## src/rtl/spi_flash_read_master.sv

```systemverilog
// SPI mode-0 flash read master: issues 0xAB release-power-down after reset,
// then serves 32-bit word reads with 0x03 + 24-bit address + 32 data clocks.
module spi_flash_read_master #(
    parameter int CLK_DIV   = 1,
    parameter int CS_GAP    = 2,
    parameter int WAKE_WAIT = 8
) (
    input  logic        clk,
    input  logic        rst,
    input  logic        req_valid,
    output logic        req_ready,
    input  logic [23:0] req_addr,
    output logic        rsp_valid,
    output logic [31:0] rsp_data,
    output logic        flash_clk,
    output logic        flash_csn,
    output logic        flash_d0,
    input  logic        flash_d1,
    output logic        busy
);

    localparam int HALF_W = (CLK_DIV > 1) ? $clog2(CLK_DIV) : 1;
    localparam int WAIT_W = $clog2(WAKE_WAIT + CS_GAP + 2);

    localparam logic [HALF_W-1:0] HALF_LAST = HALF_W'(CLK_DIV - 1);
    localparam logic [WAIT_W-1:0] WAKE_LOAD = WAIT_W'(WAKE_WAIT + CS_GAP - 1);
    localparam logic [WAIT_W-1:0] GAP_LOAD  = WAIT_W'(CS_GAP);
    localparam logic [7:0]        WAKE_CMD  = 8'hAB;
    localparam logic [7:0]        READ_CMD  = 8'h03;

    typedef enum logic [2:0] {
        ST_WAKE,
        ST_WAKE_WAIT,
        ST_IDLE,
        ST_XFER,
        ST_GAP
    } state_t;

    state_t            state_q, state_d;
    logic [6:0]        bit_cnt_q, bit_cnt_d;
    logic [HALF_W-1:0] half_cnt_q, half_cnt_d;
    logic [WAIT_W-1:0] wait_cnt_q, wait_cnt_d;
    logic [63:0]       tx_q, tx_d;
    logic [31:0]       rx_q, rx_d;
    logic              clk_d, csn_d, d0_d;
    logic              ready_d, rsp_valid_d, busy_d;
    logic [31:0]       rsp_data_d;
    logic [6:0]        last_bit;
    logic              half_done;
    logic              xfer_end;

    always_ff @(posedge clk) begin
        if (rst) begin
            state_q    <= ST_WAKE;
            bit_cnt_q  <= '0;
            half_cnt_q <= '0;
            wait_cnt_q <= '0;
            tx_q       <= {WAKE_CMD, 56'h0};
            rx_q       <= '0;
            flash_clk  <= 1'b0;
            flash_csn  <= 1'b1;
            flash_d0   <= 1'b0;
            req_ready  <= 1'b0;
            rsp_valid  <= 1'b0;
            rsp_data   <= '0;
            busy       <= 1'b1;
        end else begin
            state_q    <= state_d;
            bit_cnt_q  <= bit_cnt_d;
            half_cnt_q <= half_cnt_d;
            wait_cnt_q <= wait_cnt_d;
            tx_q       <= tx_d;
            rx_q       <= rx_d;
            flash_clk  <= clk_d;
            flash_csn  <= csn_d;
            flash_d0   <= d0_d;
            req_ready  <= ready_d;
            rsp_valid  <= rsp_valid_d;
            rsp_data   <= rsp_data_d;
            busy       <= busy_d;
        end
    end

    always_comb begin
        state_d     = state_q;
        bit_cnt_d   = bit_cnt_q;
        half_cnt_d  = half_cnt_q;
        wait_cnt_d  = wait_cnt_q;
        tx_d        = tx_q;
        rx_d        = rx_q;
        clk_d       = flash_clk;
        csn_d       = flash_csn;
        d0_d        = flash_d0;
        ready_d     = req_ready;
        rsp_valid_d = 1'b0;
        rsp_data_d  = rsp_data;
        busy_d      = busy;
        xfer_end    = 1'b0;
        last_bit    = (state_q == ST_WAKE) ? 7'd7 : 7'd63;
        half_done   = (half_cnt_q == HALF_LAST);

        // Bit engine: runs whenever chip select is active; MISO is taken in
        // the first cycle of each high phase of the 32 receive bits.
        if (!flash_csn) begin
            if (state_q == ST_XFER && flash_clk && half_cnt_q == '0 && bit_cnt_q[5])
                rx_d = {rx_q[30:0], flash_d1};
            if (!half_done) begin
                half_cnt_d = half_cnt_q + HALF_W'(1);
            end else begin
                half_cnt_d = '0;
                if (!flash_clk) begin
                    clk_d = 1'b1;
                end else begin
                    clk_d = 1'b0;
                    if (bit_cnt_q == last_bit) begin
                        xfer_end = 1'b1;
                    end else begin
                        bit_cnt_d = bit_cnt_q + 7'd1;
                        tx_d      = {tx_q[62:0], 1'b0};
                        d0_d      = tx_q[62];
                    end
                end
            end
        end

        case (state_q)
            ST_WAKE: begin
                if (flash_csn) begin
                    csn_d = 1'b0;
                    d0_d  = tx_q[63];
                end else if (xfer_end) begin
                    csn_d      = 1'b1;
                    d0_d       = 1'b0;
                    wait_cnt_d = WAKE_LOAD;
                    state_d    = ST_WAKE_WAIT;
                end
            end
            ST_WAKE_WAIT: begin
                if (wait_cnt_q == '0) begin
                    ready_d = 1'b1;
                    busy_d  = 1'b0;
                    state_d = ST_IDLE;
                end else begin
                    wait_cnt_d = wait_cnt_q - WAIT_W'(1);
                end
            end
            ST_IDLE: begin
                if (req_valid && req_ready) begin
                    ready_d    = 1'b0;
                    busy_d     = 1'b1;
                    csn_d      = 1'b0;
                    clk_d      = 1'b0;
                    tx_d       = {READ_CMD, req_addr, 32'h0};
                    d0_d       = READ_CMD[7];
                    bit_cnt_d  = '0;
                    half_cnt_d = '0;
                    state_d    = ST_XFER;
                end
            end
            ST_XFER: begin
                // Bytes arrive MSB first; first byte lands in the low lane.
                if (xfer_end) begin
                    csn_d       = 1'b1;
                    d0_d        = 1'b0;
                    rsp_valid_d = 1'b1;
                    rsp_data_d  = {rx_d[7:0], rx_d[15:8], rx_d[23:16], rx_d[31:24]};
                    wait_cnt_d  = GAP_LOAD;
                    state_d     = ST_GAP;
                end
            end
            ST_GAP: begin
                if (wait_cnt_q == '0) begin
                    ready_d = 1'b1;
                    busy_d  = 1'b0;
                    state_d = ST_IDLE;
                end else begin
                    wait_cnt_d = wait_cnt_q - WAIT_W'(1);
                end
            end
            default: state_d = ST_WAKE;
        endcase
    end

endmodule

```

## config.mk

```make
export PLATFORM = asap7
export DESIGN_NAME = spi_flash_read_master
export DESIGN_NICKNAME = d
export VERILOG_FILES = /design/src/rtl/spi_flash_read_master.sv
export SDC_FILE = /design/constraint.sdc
export NUM_CORES = 1
export LEC_CHECK = 0
export ABC_AREA = 1
export BUFFER_PORTS_ARGS = -buffer_cell BUFx2_ASAP7_75t_R
export CAP_MARGIN = 20
export CORE_AREA = 1 1 14.9 15.1
export CORNER = BC
export DETAILED_ROUTE_END_ITERATION = 12
export DIE_AREA = 0 0 15.9 16.1
export PLACE_DENSITY_LB_ADDON = 0.15
export REMOVE_ABC_BUFFERS = 1
export SLEW_MARGIN = 5
export SYNTH_ARGS = -nofsm -noshare
export SYNTH_HDL_FRONTEND = slang
export SYNTH_SLANG_ARGS = --single-unit
```

## constraint.sdc

```tcl
# times in ps, capacitances in fF
create_clock -name clk -period 215 [get_ports clk]
set_input_delay 10.75 -clock clk [delete_from_list [all_inputs] [get_ports clk]]
set_output_delay 10.75 -clock clk [all_outputs]
set_load 5 [all_outputs]
```

# Yosys cells after proc, flatten, opt, wreduce, memory -nomap -nowiden
# Index checks and enable logic that the tools add are counted.
# word_totals
elab_cells	102
out_inout_bits	38
ff_bits	149
in_bits	28
# classes
n_mux	57
add_sub_neg	3
n_reduce_logical	16
bitwise	2
eq_ne	11
# ops
operator	count
2-to-1 mux 64 bit	6
2-to-1 mux 32 bit	2
2-to-1 mux 7 bit	6
2-to-1 mux 1 bit	27
2-to-1 mux 4 bit	4
2-to-1 mux 3 bit	5
case mux 3 bit (4 select lines)	1
case mux 4 bit (3 select lines)	1
!= test 2 bit (second input constant)	5
AND reduction 5 bit	2
adder 7 x 1 -> 7 bit (second input constant)	1
equality test 7 x 6 -> 1 bit	1
equality test 3 x 2 -> 1 bit (second input constant)	2
2-to-1 mux 6 bit	1
case mux 1 bit (3 select lines)	2
AND reduction 3 bit	2
nonzero test 3 bit	2
logical AND 1 bit	4
zero test 4 bit	1
case mux 1 bit (2 select lines)	2
OR reduction 2 bit	2
subtractor 4 x 1 -> 4 bit (second input constant)	1
equality test 3 x 1 -> 1 bit (second input constant)	1
equality test 3 bit (second input constant)	1
other kinds (6)	7

# Depth between registers and ports, before layout
# Gate-level depths: netlist of the first run.
# logic_depth
ltp_word	10
ltp_mapped	11
ltp_nobuf	10

# Worst setup path after synthesis of the first run
# OpenSTA, ideal clock, no wires.
# synth_timing
path_type	reg2reg
from	register state_q[2]
to	register wait_cnt_q[1]
slack_ps	5.0
path_stages_with_launch	10
arrival_ps	194.6
t_required_ps	199.6
path_buffers	0
setup_ps	15.4
period_less_slack_ps	210.0
path_cell_list	DFFHQNx1 NAND3x1 NAND2x1 NAND2x2 NOR2x1 NAND2x1 OAI21x1 INVx3 NOR2x1 NOR2x1
# synth_between
elab_chain_cells	9
word_cells_on_any_way	18
cone_classes	eq/ne: 8; mux: 6; reduce/logical: 4
# synth_lines
item	line_no	text
start, declared	39	state_t state_q, state_d;
start signal, assigned	68	state_q <= state_d;
zero test 3 bit	99, 126	
2-to-1 mux 6 bit	99	last_bit = (state_q == ST_WAKE) ? 7'd7 : 7'd63;
equality test 7 x 6 -> 1 bit	115	if (bit_cnt_q == last_bit) begin
2-to-1 mux 1 bit	115	
2-to-1 mux 1 bit	111	if (!flash_clk) begin
2-to-1 mux 1 bit	107	if (!half_done) begin
2-to-1 mux 1 bit	104	if (!flash_csn) begin
!= test 2 bit (no source line)	-	
AND reduction 5 bit (no source line)	-	
end signal, assigned	71	wait_cnt_q <= wait_cnt_d;
end, declared	42	logic [WAIT_W-1:0] wait_cnt_q, wait_cnt_d;
# Parallel ways exist; a longest one is shown, timed or not.
# A chain may end at the register's enable or synchronous reset.

# Worst setup path after layout of the first run
# layout_timing
from	register state_q[0]
to	register tx_q[17]
# layout_between
elab_chain_cells	9
word_cells_on_any_way	10
cone_classes	eq/ne: 2; mux: 7; reduce/logical: 1
# layout_lines
item	line_no	text
zero test 3 bit	99	
2-to-1 mux 6 bit	99	
equality test 7 x 6 -> 1 bit	115	
2-to-1 mux 64 bit	115	
2-to-1 mux 64 bit	111	
2-to-1 mux 64 bit	107	
2-to-1 mux 64 bit	104	
2-to-1 mux 64 bit	148	if (req_valid && req_ready) begin
2-to-1 mux 64 bit *	126	case (state_q)
end signal, assigned	58	tx_q <= {WAKE_CMD, 56'h0};
end signal, assigned	72	tx_q <= tx_d;
end, declared	43	logic [63:0] tx_q, tx_d;
# Mark *: on every way between the ends. The rest lies on a longest branch, timed or not.

==> impl_metrics.py, run 1 <==
metrics = {
    "die": {
        "dieArea_sq_um": 256,
        "die_x_microns": 15.9,
        "rows": 51,
        "boundaryPins": 66,
        "initial_utilization_pct": 53.5,
        "die_y_microns": 16.1,
        "core-area_sq_um": 190,
    },
    "synthesis": {
        "synth_top_cells_by_count": "DFFHQNx1 (149), NOR2x1 (104), INVx1 (86)",
        "synth_cells": 772,
        "synth.distinct_cells": 26,
        "synth.most_common_cell": "DFFHQNx1",
        "ys_ff_latch": 149,
        "synth-async-reset-ratio_pct": 0,
        "synth_area_leaders": "DFFHQNx1 (43%), OAI21x1 (9.6%), NOR2x1 (8.9%), AOI21x1 (8.1%), AO21x1 (6.4%)",
        "syn_area_sq_um": 102,
        "avgSynthCellArea_sq_um": 0.132,
        "synth-seq-area-share_pct": 42.7,
        "synth-main-ff-cell": "DFFHQNx1",
        "synth.yosys.warnings": 1,
        "synth.top_cell.area_share_pct": 42.7,
        "yosys.area.top_type": "DFFHQNx1",
    },
    "detailed_routing": {
        "drc": 0,
        "drt_iter0_markers": 83,
        "dr_total_vias": 6709,
        "first_pass_iters": 4,
        "wl_per_cell_microns": 1.62,
        "drt-total-wl_mm": 1.74,
        "drtAntennaViolNets": 0,
        "avgViaCountPerCell": 6.25,
    },
    "finish": {
        "final_cells": 1073,
        "multi_input_area_sq_um": 49.6,
        "regArea_sq_um": 43.5,
        "final_layout_size_suffix_gt1_share_pct": 32.4,
        "nets": 986,
        "area_delta_synth_final_pct": 23.1,
        "insertedDiodeCount": 0,
        "fill_cells": 945,
        "fin_util_pct": 65.8,
    },
    "pwr": {
        "leakage_nw": 79.7,
        "cellPowerDensity_nw_per_um2": 23800,
        "p_int_mw": 2.11,
        "power_switching_mw": 0.872,
        "sw_frac_of_total_pct": 29.3,
        "pwr-share-comb_pct": 19.6,
        "ir_drop_uv": 8430,
        "power_frac_seq_pct": 40.9,
        "power_frac_clock_pct": 39.5,
    },
    "clocking": {
        "cts_sinks": 149,
        "path_clk_slew_ps": 14,
        "cts.path.max_buffers": 2,
        "cts_tree": "done",
        "clk_latency_ps": 62,
        "cts_htree_levels": 4,
        "numCtsBuffers": 17,
        "cts_root_buffer": "BUFx4",
    },
    "global_routing": {
        "grt_pass1_vias": 6768,
        "track_usage_pct": 8.69,
        "grt_start_max_net_pins": 71,
        "grt_pass1_wl_mm": 2.98,
        "grt_overflow_total": 0,
    },
    "worst_setup_path": {
        "cp_top_family": "simple AND/OR/NAND/NOR gates",
        "cp-start-kind": "register",
        "worstPathRequired_ps": 266,
        "crit_slowest_cell": "DFFHQNx2",
        "cpPeakStageDelay_ps": 54,
        "end_kind": "register",
        "crit_buf_inv": 2,
        "path_class": "reg -> reg",
        "cpMostUsedCell": "NOR2x1",
        "crit_path_max_fanout": 17,
        "cp.arrival_ps": 259,
        "crit_chain": "NAND2x2 -> NOR2x1 -> AND3x2 -> NOR2x1 -> INVx2 -> BUFx6f -> AO21x1 -> AOI21x1",
    },
    "timing": {
        "slew_viol_final": 0,
        "post-route-min-period_ps": 209,
        "setup_ws_ps": 6.34,
        "fin_skew_ps": 3.95,
        "rsz0062_at_grt": "no",
        "max_freq_mhz": 4790,
        "tightest_slew_ps": 218,
        "setup_viol": 0,
        "whs_ps": 1.90,
        "finalCritPeriodShare_pct": 97.1,
        "slew_headroom_pct": 31.9,
        "hold_violations": 0,
    },
    "flow_run": {
        "maxCapViolCount": 0,
    },
    "hold_path": {
        "hp-class": "in -> reg",
    },
    "place": {
        "dpl.hpwl_mm": 1.16,
        "portBuffers": 65,
        "globalplace.congestion": 0.537,
        "pre_cts_ws_ps": 2.32,
        "placed_cells": 936,
    },
    "run_status": {
        "status": "complete, no violations",
    },
}
## layout make-up
type / count / area share, %
multi-input cells: 479 / 39.6
flip-flops and latches: 149 / 34.7
repair buffers: 217 / 14.3
clock buffers: 21 / 3.92
inverters: 94 / 3.43
well taps: 102 / 2.37
clock inverters: 11 / 1.59
## timing repair
action | CTS | global route
setup buffers | 0 | 3
resized for setup | 0 | 4
hold buffers | 102 | 0
hold endpoints to repair | 32 | 0
endpoints found under the setup margin | 0 | 47
## registers in the layout (all words and copies together) (netlist names), 3 cells and up
signal and count:
wait_cnt_q 4, state_q 3, tx_q 64, rsp_data 32, rx_q 32, bit_cnt_q 7
## logic make-up (layout without fill, tap and decap cells)
logic type / after synthesis / count (layout) / share of synthesized area (%)
buf+inv: 144 / 343 / 8.70
xor+xnor: 2 / 2 / 0.315
flops: 149 / 149 / 42.7
simple gates: 217 / 217 / 19.9
compound gates: 260 / 260 / 28.4
## power by group through the flow
stage | Clock (mW) | Sequential, mW | Combinational (mW)
final | 1.18 | 1.22 | 0.583
after global routing | 1.22 | 1.22 | 0.605
after CTS | 1.19 | 1.22 | 0.570
after detailed placement | 0 | 1.25 | 0.528
after global placement | 0 | 1.25 | 0.524
after floorplan | 0 | 1.25 | 0.421
## routing by layer
metal / vias up / wire (microns) / track usage (%)
M1: 2869 / - / -
M2: 3571 / 653 / 18.0
M3: 221 / 934 / 19.1
M4: 48 / 110 / 2.47
M5: 0 / 42 / 2.45
M6: 0 / 0 / 0
M7: - / 0 / 0
## cells in the final DEF, fill, tap and decap left out, types with 5 or more instances in the layout
master,synthesis,final
NOR2x1,104,104
NAND3x1,8,7
AND2x2,36,36
AOI22x1,24,24
BUFx3,13,31
AND3x1,11,10
INVx1,86,85
DFFHQNx1,149,146
INVx3,4,6
OAI21x1,84,84
INVx2,4,5
BUFx2,27,167
AO21x1,74,74
AOI21x1,71,71
NAND2x1,47,47
BUFx6f,10,18
BUFx10,0,16
## per-stage QoR
step / instance area, sq um / total power [mW] / setup TNS [ps]
3_5_place_dp: 110 / 1.78 / 0
3_3_place_gp: 110 / 1.77 / 0
4_1_cts: 125 / 2.98 / 0
2_1_floorplan: 97.2 / 1.67 / -20864
5_1_grt: 125 / 3.04 / 0
6_report: 125 / 2.98 / 0
## worst register-to-register path, delay by kind of cell (launching register included)
| family | cells | stage delay [ps] |
|---|---|---|
| buffers and inverters | 2 | 37 |
| flip-flops | 1 | 54 |
| AND/OR/NAND/NOR | 4 | 75 |
| AO/OA/AOI/OAI | 2 | 31 |
## path summary, 6_finish.rpt
check / start / end / slack (ps) / cells past startpoint
max: state_q[0]$_SDFFE_PP0P_ / tx_q[17]$_SDFF_PP0_ / 6 / 8
min reg2reg: tx_q[12]$_SDFF_PP0_ / tx_q[13]$_SDFF_PP0_ / 33 / 1
min: flash_d1 / rx_q[0]$_SDFF_PP0_ / 2 / 6
max reg2reg: state_q[0]$_SDFFE_PP0P_ / tx_q[17]$_SDFF_PP0_ / 6 / 8
(Power assumes the default switching activity.)
==> inputs of run 2 (changes only) <==
--- a/config.mk
+++ b/config.mk
@@ -8,11 +8,12 @@
 export ABC_AREA = 1
 export BUFFER_PORTS_ARGS = -buffer_cell BUFx2_ASAP7_75t_R
 export CAP_MARGIN = 20
-export CORE_AREA = 1 1 14.9 15.1
+export CORE_AREA = 1 1 10.9 20.8
 export CORNER = BC
 export DETAILED_ROUTE_END_ITERATION = 12
-export DIE_AREA = 0 0 15.9 16.1
+export DIE_AREA = 0 0 11.9 21.8
 export PLACE_DENSITY_LB_ADDON = 0.15
+export RECOVER_POWER = 25
 export REMOVE_ABC_BUFFERS = 1
 export SLEW_MARGIN = 5
 export SYNTH_ARGS = -nofsm -noshare
==> run 2 against run 1 <==
  * Highest routed layer unchanged
  * Cell count is 3.2% higher
  * Clock power is 4% lower
  * Core utilization is 1.5 points lower
  * Combinational power is 3.6% lower
  * Register-to-register slack better by 2 ps
  * Sequential power hardly changed
  * First-iteration DRC count is 84% higher
  * Fmax is 0.76% higher
  * Worst hold slack worse by 0.11 ps
  * Global-route usage is 0.31 points lower
  * Non-clock buffer count is 8 lower
==> impl_metrics.py, run 2 (synthesis gave the netlist of run 1 again) <==
metrics = {
    "run_status": {
        "status": "complete, no violations",
    },
    "finish": {
        "nets": 978,
        "fill_cells": 1027,
        "area_delta_synth_final_pct": 22.3,
        "final_layout_size_suffix_gt1_share_pct": 31.7,
        "largest_reg_flops": 64,
        "final_cells": 1107,
        "top_regs": "tx_q: 64 flops, rsp_data: 32 flops, rx_q: 32 flops",
        "final_cell_mix": "BUFx2 (167), DFFHQNx1 (146), NOR2x1 (104)",
        "insertedDiodeCount": 0,
        "design_area_sq_um": 124,
        "largest_register": "tx_q",
        "layout_commonest_cell": "BUFx2",
    },
    "die": {
        "boundaryPins": 66,
        "initial_utilization_pct": 52.5,
        "dieArea_sq_um": 259,
        "die_x_microns": 11.9,
        "rows": 73,
        "core-area_sq_um": 194,
        "die_y_microns": 21.8,
    },
    "place": {
        "place_area_sq_um": 111,
        "dpl.hpwl_mm": 1.12,
        "globalplace.congestion": 0.536,
        "portBuffers": 65,
        "placed_cells": 976,
        "pre_cts_ws_ps": 1.21,
    },
    "clocking": {
        "clk_latency_ps": 63,
        "cts.path.max_buffers": 2,
        "cts_sinks": 149,
        "cts_setup_buffers": 0,
        "numCtsBuffers": 17,
        "cts_root_buffer": "BUFx4",
        "path_clk_slew_ps": 11,
        "cts_tree": "done",
        "cts_htree_levels": 4,
    },
    "global_routing": {
        "grt_overflow_total": 0,
        "grt_pass1_wl_mm": 2.90,
        "grt_start_max_net_pins": 42,
        "grt_pass1_vias": 6647,
        "track_usage_pct": 8.37,
    },
    "detailed_routing": {
        "drt_iter0_markers": 153,
        "drt-total-wl_mm": 1.67,
        "routed-wl-m3_microns": 854,
        "drtAntennaViolNets": 0,
        "wl_m2_microns": 683,
        "dr_total_vias": 6742,
        "route.m4.wl_microns": 91,
        "drc": 0,
        "avgViaCountPerCell": 6.09,
        "first_pass_iters": 3,
        "wl_per_cell_microns": 1.51,
    },
    "pwr": {
        "ir_drop_uv": 9590,
        "cellPowerDensity_nw_per_um2": 23400,
        "leakage_nw": 78.4,
    },
    "timing": {
        "slew_viol_final": 0,
        "whs_ps": 1.79,
        "hold_violations": 0,
        "tightest_slew_ps": 91.5,
        "setup_ws_ps": 7.91,
        "finalCritPeriodShare_pct": 96.3,
        "slew_headroom_pct": 71.4,
        "fin_skew_ps": 4.56,
        "rsz0062_at_grt": "no",
        "post-route-min-period_ps": 207,
        "setup_viol": 0,
        "max_freq_mhz": 4830,
    },
    "worst_setup_path": {
        "cpMostUsedCell": "AOI21x1",
        "end_kind": "register",
        "cp-start-kind": "register",
        "worstPathRequired_ps": 263,
        "crit_slowest_cell": "DFFHQNx2",
        "crit_buf_inv": 2,
        "cpPeakStageDelay_ps": 53,
        "path_class": "reg -> reg",
        "crit_path_max_fanout": 15,
        "cp.arrival_ps": 255,
        "crit_chain": "AND2x2 -> AOI21x1 -> NOR2x1 -> AOI21x1 -> BUFx6f -> BUFx6f -> AOI22x1 -> AOI21x1",
        "cp_top_family": "compound AO/OA/AOI/OAI gates",
    },
    "hold_path": {
        "hp-class": "in -> reg",
    },
    "flow_run": {
        "maxCapViolCount": 0,
    },
}
[run 2: report_power, final]
group	leakage [nW]	internal, mW	total (mW)	switching (mW)
clock	5.45	0.724	1.13	0.408
combinational	48.6	0.227	0.562	0.335
sequential	24.4	1.17	1.22	0.0507
total	78.4	2.12	2.91	0.794
[run 2: final timing paths]
kind,startpoint,end,slack (ps),cells after the start
hold / removal,flash_d1,rx_q[0]$_SDFF_PP0_,2,6
setup / recovery,state_q[0]$_SDFFE_PP0P_,tx_q[41]$_SDFF_PP0_,8,8
setup reg to reg,state_q[0]$_SDFFE_PP0P_,tx_q[41]$_SDFF_PP0_,8,8
hold reg to reg,tx_q[9]$_SDFF_PP0_,tx_q[10]$_SDFF_PP0_,32,1
[run 2: per-layer routing]
metal	GRT usage (%)	part of all wire, %	vias to the layer above
M1	-	-	2851
M2	18.9	41	3640
M3	16.9	51	202
M4	2.39	5.4	49
M5	2.66	2.6	0
M6	0	0	0
M7	0	0	-
[run 2: per-stage QoR]
stage | TNS [ps] | util [%] | power, mW
detailed placement | 0 | 57.4 | 1.77
finish | 0 | 64.3 | 2.91
CTS | 0 | 64.2 | 2.92
global placement | 0 | 57.4 | 1.77
floorplan | -20864 | - | 1.67
global route | 0 | 64.3 | 2.99
[run 2: layout make-up]
class                           instances  area, sq um  share of cell area, %
Multi-Input combinational cell        479         49.6                   39.9
Clock buffer                           26         5.48                   4.40
Clock inverter                          4        0.292                  0.234
Sequential cell                       149         43.5                   34.9
Timing Repair Buffer                  209         17.1                   13.7
Tap cell                              146         4.26                   3.42
Inverter                               94         4.30                   3.45
[run 2: timing repair]
action                     in CTS  in global routing
setup endpoints to repair       0                 36
hold endpoints to repair       37                  0
gates resized for setup         0                  5
hold buffers                  101                  0
[run 2: worst reg2reg max path: cells and delay by family, from the launching register on]
family | cells | stage delay (ps)
compound gates | 4 | 62
buf+inv | 2 | 43
flops | 1 | 53
simple gates | 2 | 36
==> inputs of run 3 (changes only) <==
--- a/config.mk
+++ b/config.mk
@@ -8,10 +8,11 @@
 export ABC_AREA = 1
 export BUFFER_PORTS_ARGS = -buffer_cell BUFx2_ASAP7_75t_R
 export CAP_MARGIN = 20
-export CORE_AREA = 1 1 10.9 20.8
+export CORE_AREA = 1 1 10.8 20.6
 export CORNER = BC
+export CTS_BUF_LIST = BUFx8_ASAP7_75t_R
 export DETAILED_ROUTE_END_ITERATION = 12
-export DIE_AREA = 0 0 11.9 21.8
+export DIE_AREA = 0 0 11.8 21.6
 export PLACE_DENSITY_LB_ADDON = 0.15
 export RECOVER_POWER = 25
 export REMOVE_ABC_BUFFERS = 1
==> run 3 against run 2 <==
  * Routed wire length up 2.5%
  * Cell count is 2.1% lower
  * Register-to-register slack worse by 3 ps
  * Global-route usage up 0.41 points
  * Sequential cell count stayed put
  * Core utilization is 0.17 points higher
  * Sequential share of layout area rose by 0.60 points
  * Clock-buffer cell count is 8 lower
  * Fmax shrank 1.5%
  * Largest cell class unchanged
==> impl_metrics.py, run 3 (synthesis gave the netlist of run 1 again) <==
metrics = {
    "run_status": {
        "status": "complete, no violations",
    },
    "hold_path": {
        "hp-class": "in -> reg",
    },
    "die": {
        "core-area_sq_um": 190,
        "boundaryPins": 66,
        "die_y_microns": 21.6,
        "die_x_microns": 11.8,
        "dieArea_sq_um": 255,
        "rows": 72,
        "initial_utilization_pct": 53.6,
    },
    "clocking": {
        "cts_htree_levels": 4,
        "numCtsBuffers": 17,
        "cts_tree": "done",
        "cts.path.max_buffers": 2,
        "clk_latency_ps": 49,
        "cts_sinks": 149,
        "path_clk_slew_ps": 14,
        "cts_root_buffer": "BUFx8",
    },
    "timing": {
        "post-route-min-period_ps": 210,
        "setup_viol": 0,
        "finalSetupTns_ps": 0,
        "slew_viol_final": 0,
        "finalCritPeriodShare_pct": 97.8,
        "whs_ps": 1.46,
        "hold_violations": 0,
        "max_freq_mhz": 4760,
        "slew_headroom_pct": 79.6,
        "fin_skew_ps": 4.05,
        "rsz0062_at_grt": "yes",
        "tightest_slew_ps": 65.4,
    },
    "worst_setup_path": {
        "path_class": "reg -> reg",
        "worstPathRequired_ps": 249,
        "cp.arrival_ps": 244,
        "end_kind": "register",
        "cp-start-kind": "register",
        "crit_path_max_fanout": 33,
    },
    "finish": {
        "final_cells": 1084,
        "area_delta_synth_final_pct": 20.3,
        "final_cell_mix": "DFFHQNx1 (145), BUFx2 (134), NOR2x1 (104)",
        "nets": 955,
        "fill_cells": 994,
        "final_layout_size_suffix_gt1_share_pct": 30.5,
        "top_regs": "tx_q: 64 flops, rsp_data: 32 flops, rx_q: 32 flops",
        "insertedDiodeCount": 0,
        "largest_register": "tx_q",
        "largest_reg_flops": 64,
        "layout_commonest_cell": "DFFHQNx1",
    },
    "flow_run": {
        "maxCapViolCount": 0,
    },
    "detailed_routing": {
        "drtAntennaViolNets": 0,
        "avgViaCountPerCell": 6.04,
        "dr_total_vias": 6548,
        "wl_per_cell_microns": 1.58,
        "drt_iter0_markers": 127,
        "drt-total-wl_mm": 1.72,
        "first_pass_iters": 4,
        "drc": 0,
    },
    "global_routing": {
        "m3_usage_pct": 21.2,
        "grtUsagem2_pct": 15.8,
        "use_m4_pct": 2.97,
        "track_usage_pct": 8.78,
        "grt_pass1_wl_mm": 2.95,
        "grt_pass1_vias": 6849,
        "gr-max-usage-layer": "M3",
        "grt_start_max_net_pins": 35,
        "grt_overflow_total": 0,
    },
    "pwr": {
        "leakage_nw": 76.4,
        "cellPowerDensity_nw_per_um2": 21600,
        "ir_drop_uv": 7810,
    },
    "place": {
        "placed_cells": 975,
        "portBuffers": 65,
        "dpl.hpwl_mm": 1.24,
        "globalplace.congestion": 0.512,
    },
}
==> run 3: per-layer routing <==
layer	vias to the layer above	wire [microns]
M6	0	0
M1	2808	-
M7	-	0
M4	43	91
M3	167	1010
M2	3530	582
M5	0	36
==> run 3: cell type report <==
class	instances	area (sq um)	share of cell area [%]
clock buffer	18	3.15	2.57
sequential	149	43.5	35.5
clock inverter	14	1.84	1.50
inverter	94	4.33	3.54
multi-input combinational	479	49.7	40.6
tap	144	4.20	3.43
timing repair buffer	186	15.7	12.9
==> run 3: worst paths after layout <==
path,start,end,slack (ps),cells past startpoint
setup / recovery,state_q[2]$_SDFFE_PP0P_,flash_csn$_SDFFE_PP1P_,5,8
hold / removal,req_addr[1],tx_q[33]$_SDFF_PP0_,1,5
setup reg to reg,state_q[2]$_SDFFE_PP0P_,flash_csn$_SDFFE_PP1P_,5,8
hold reg to reg,tx_q[5]$_SDFF_PP0_,tx_q[6]$_SDFF_PP0_,33,1
==> run 3: metrics by stage <==
step	setup slack [ps]	total power, mW	cell area, sq um	utilization [%]
floorplan	-251	1.67	97.2	-
global placement	3.97	1.76	111	58.6
detailed placement	0.0790	1.77	111	58.6
CTS	0.957	2.63	121	63.9
global route	-1.82	2.71	122	64.4
finish	4.81	2.64	122	64.4
==> run 3: power breakdown <==
part           internal, mW  total (mW)  switching, mW
Clock                 0.417       0.855          0.438
Sequential             1.17        1.22         0.0530
Combinational         0.228       0.566          0.338
==> run 3: what timing repair did <==
item	CTS	global route
endpoints found under the hold margin	28	0
setup buffers	1	7
hold buffers	69	0
pin swaps	1	6
endpoints found under the setup margin	3	45
cloned	0	0
resized for setup	1	10
==> run 3: critical path, cell delays in order (launching register included) <==
cell and delay, ps:
DFFHQNx2 55, NAND3x2 25, NAND2x1 13, NAND2x2 17
NOR3x2 18, BUFx24 26, OAI21x1 16, NAND2x1 11
NAND3x1 11
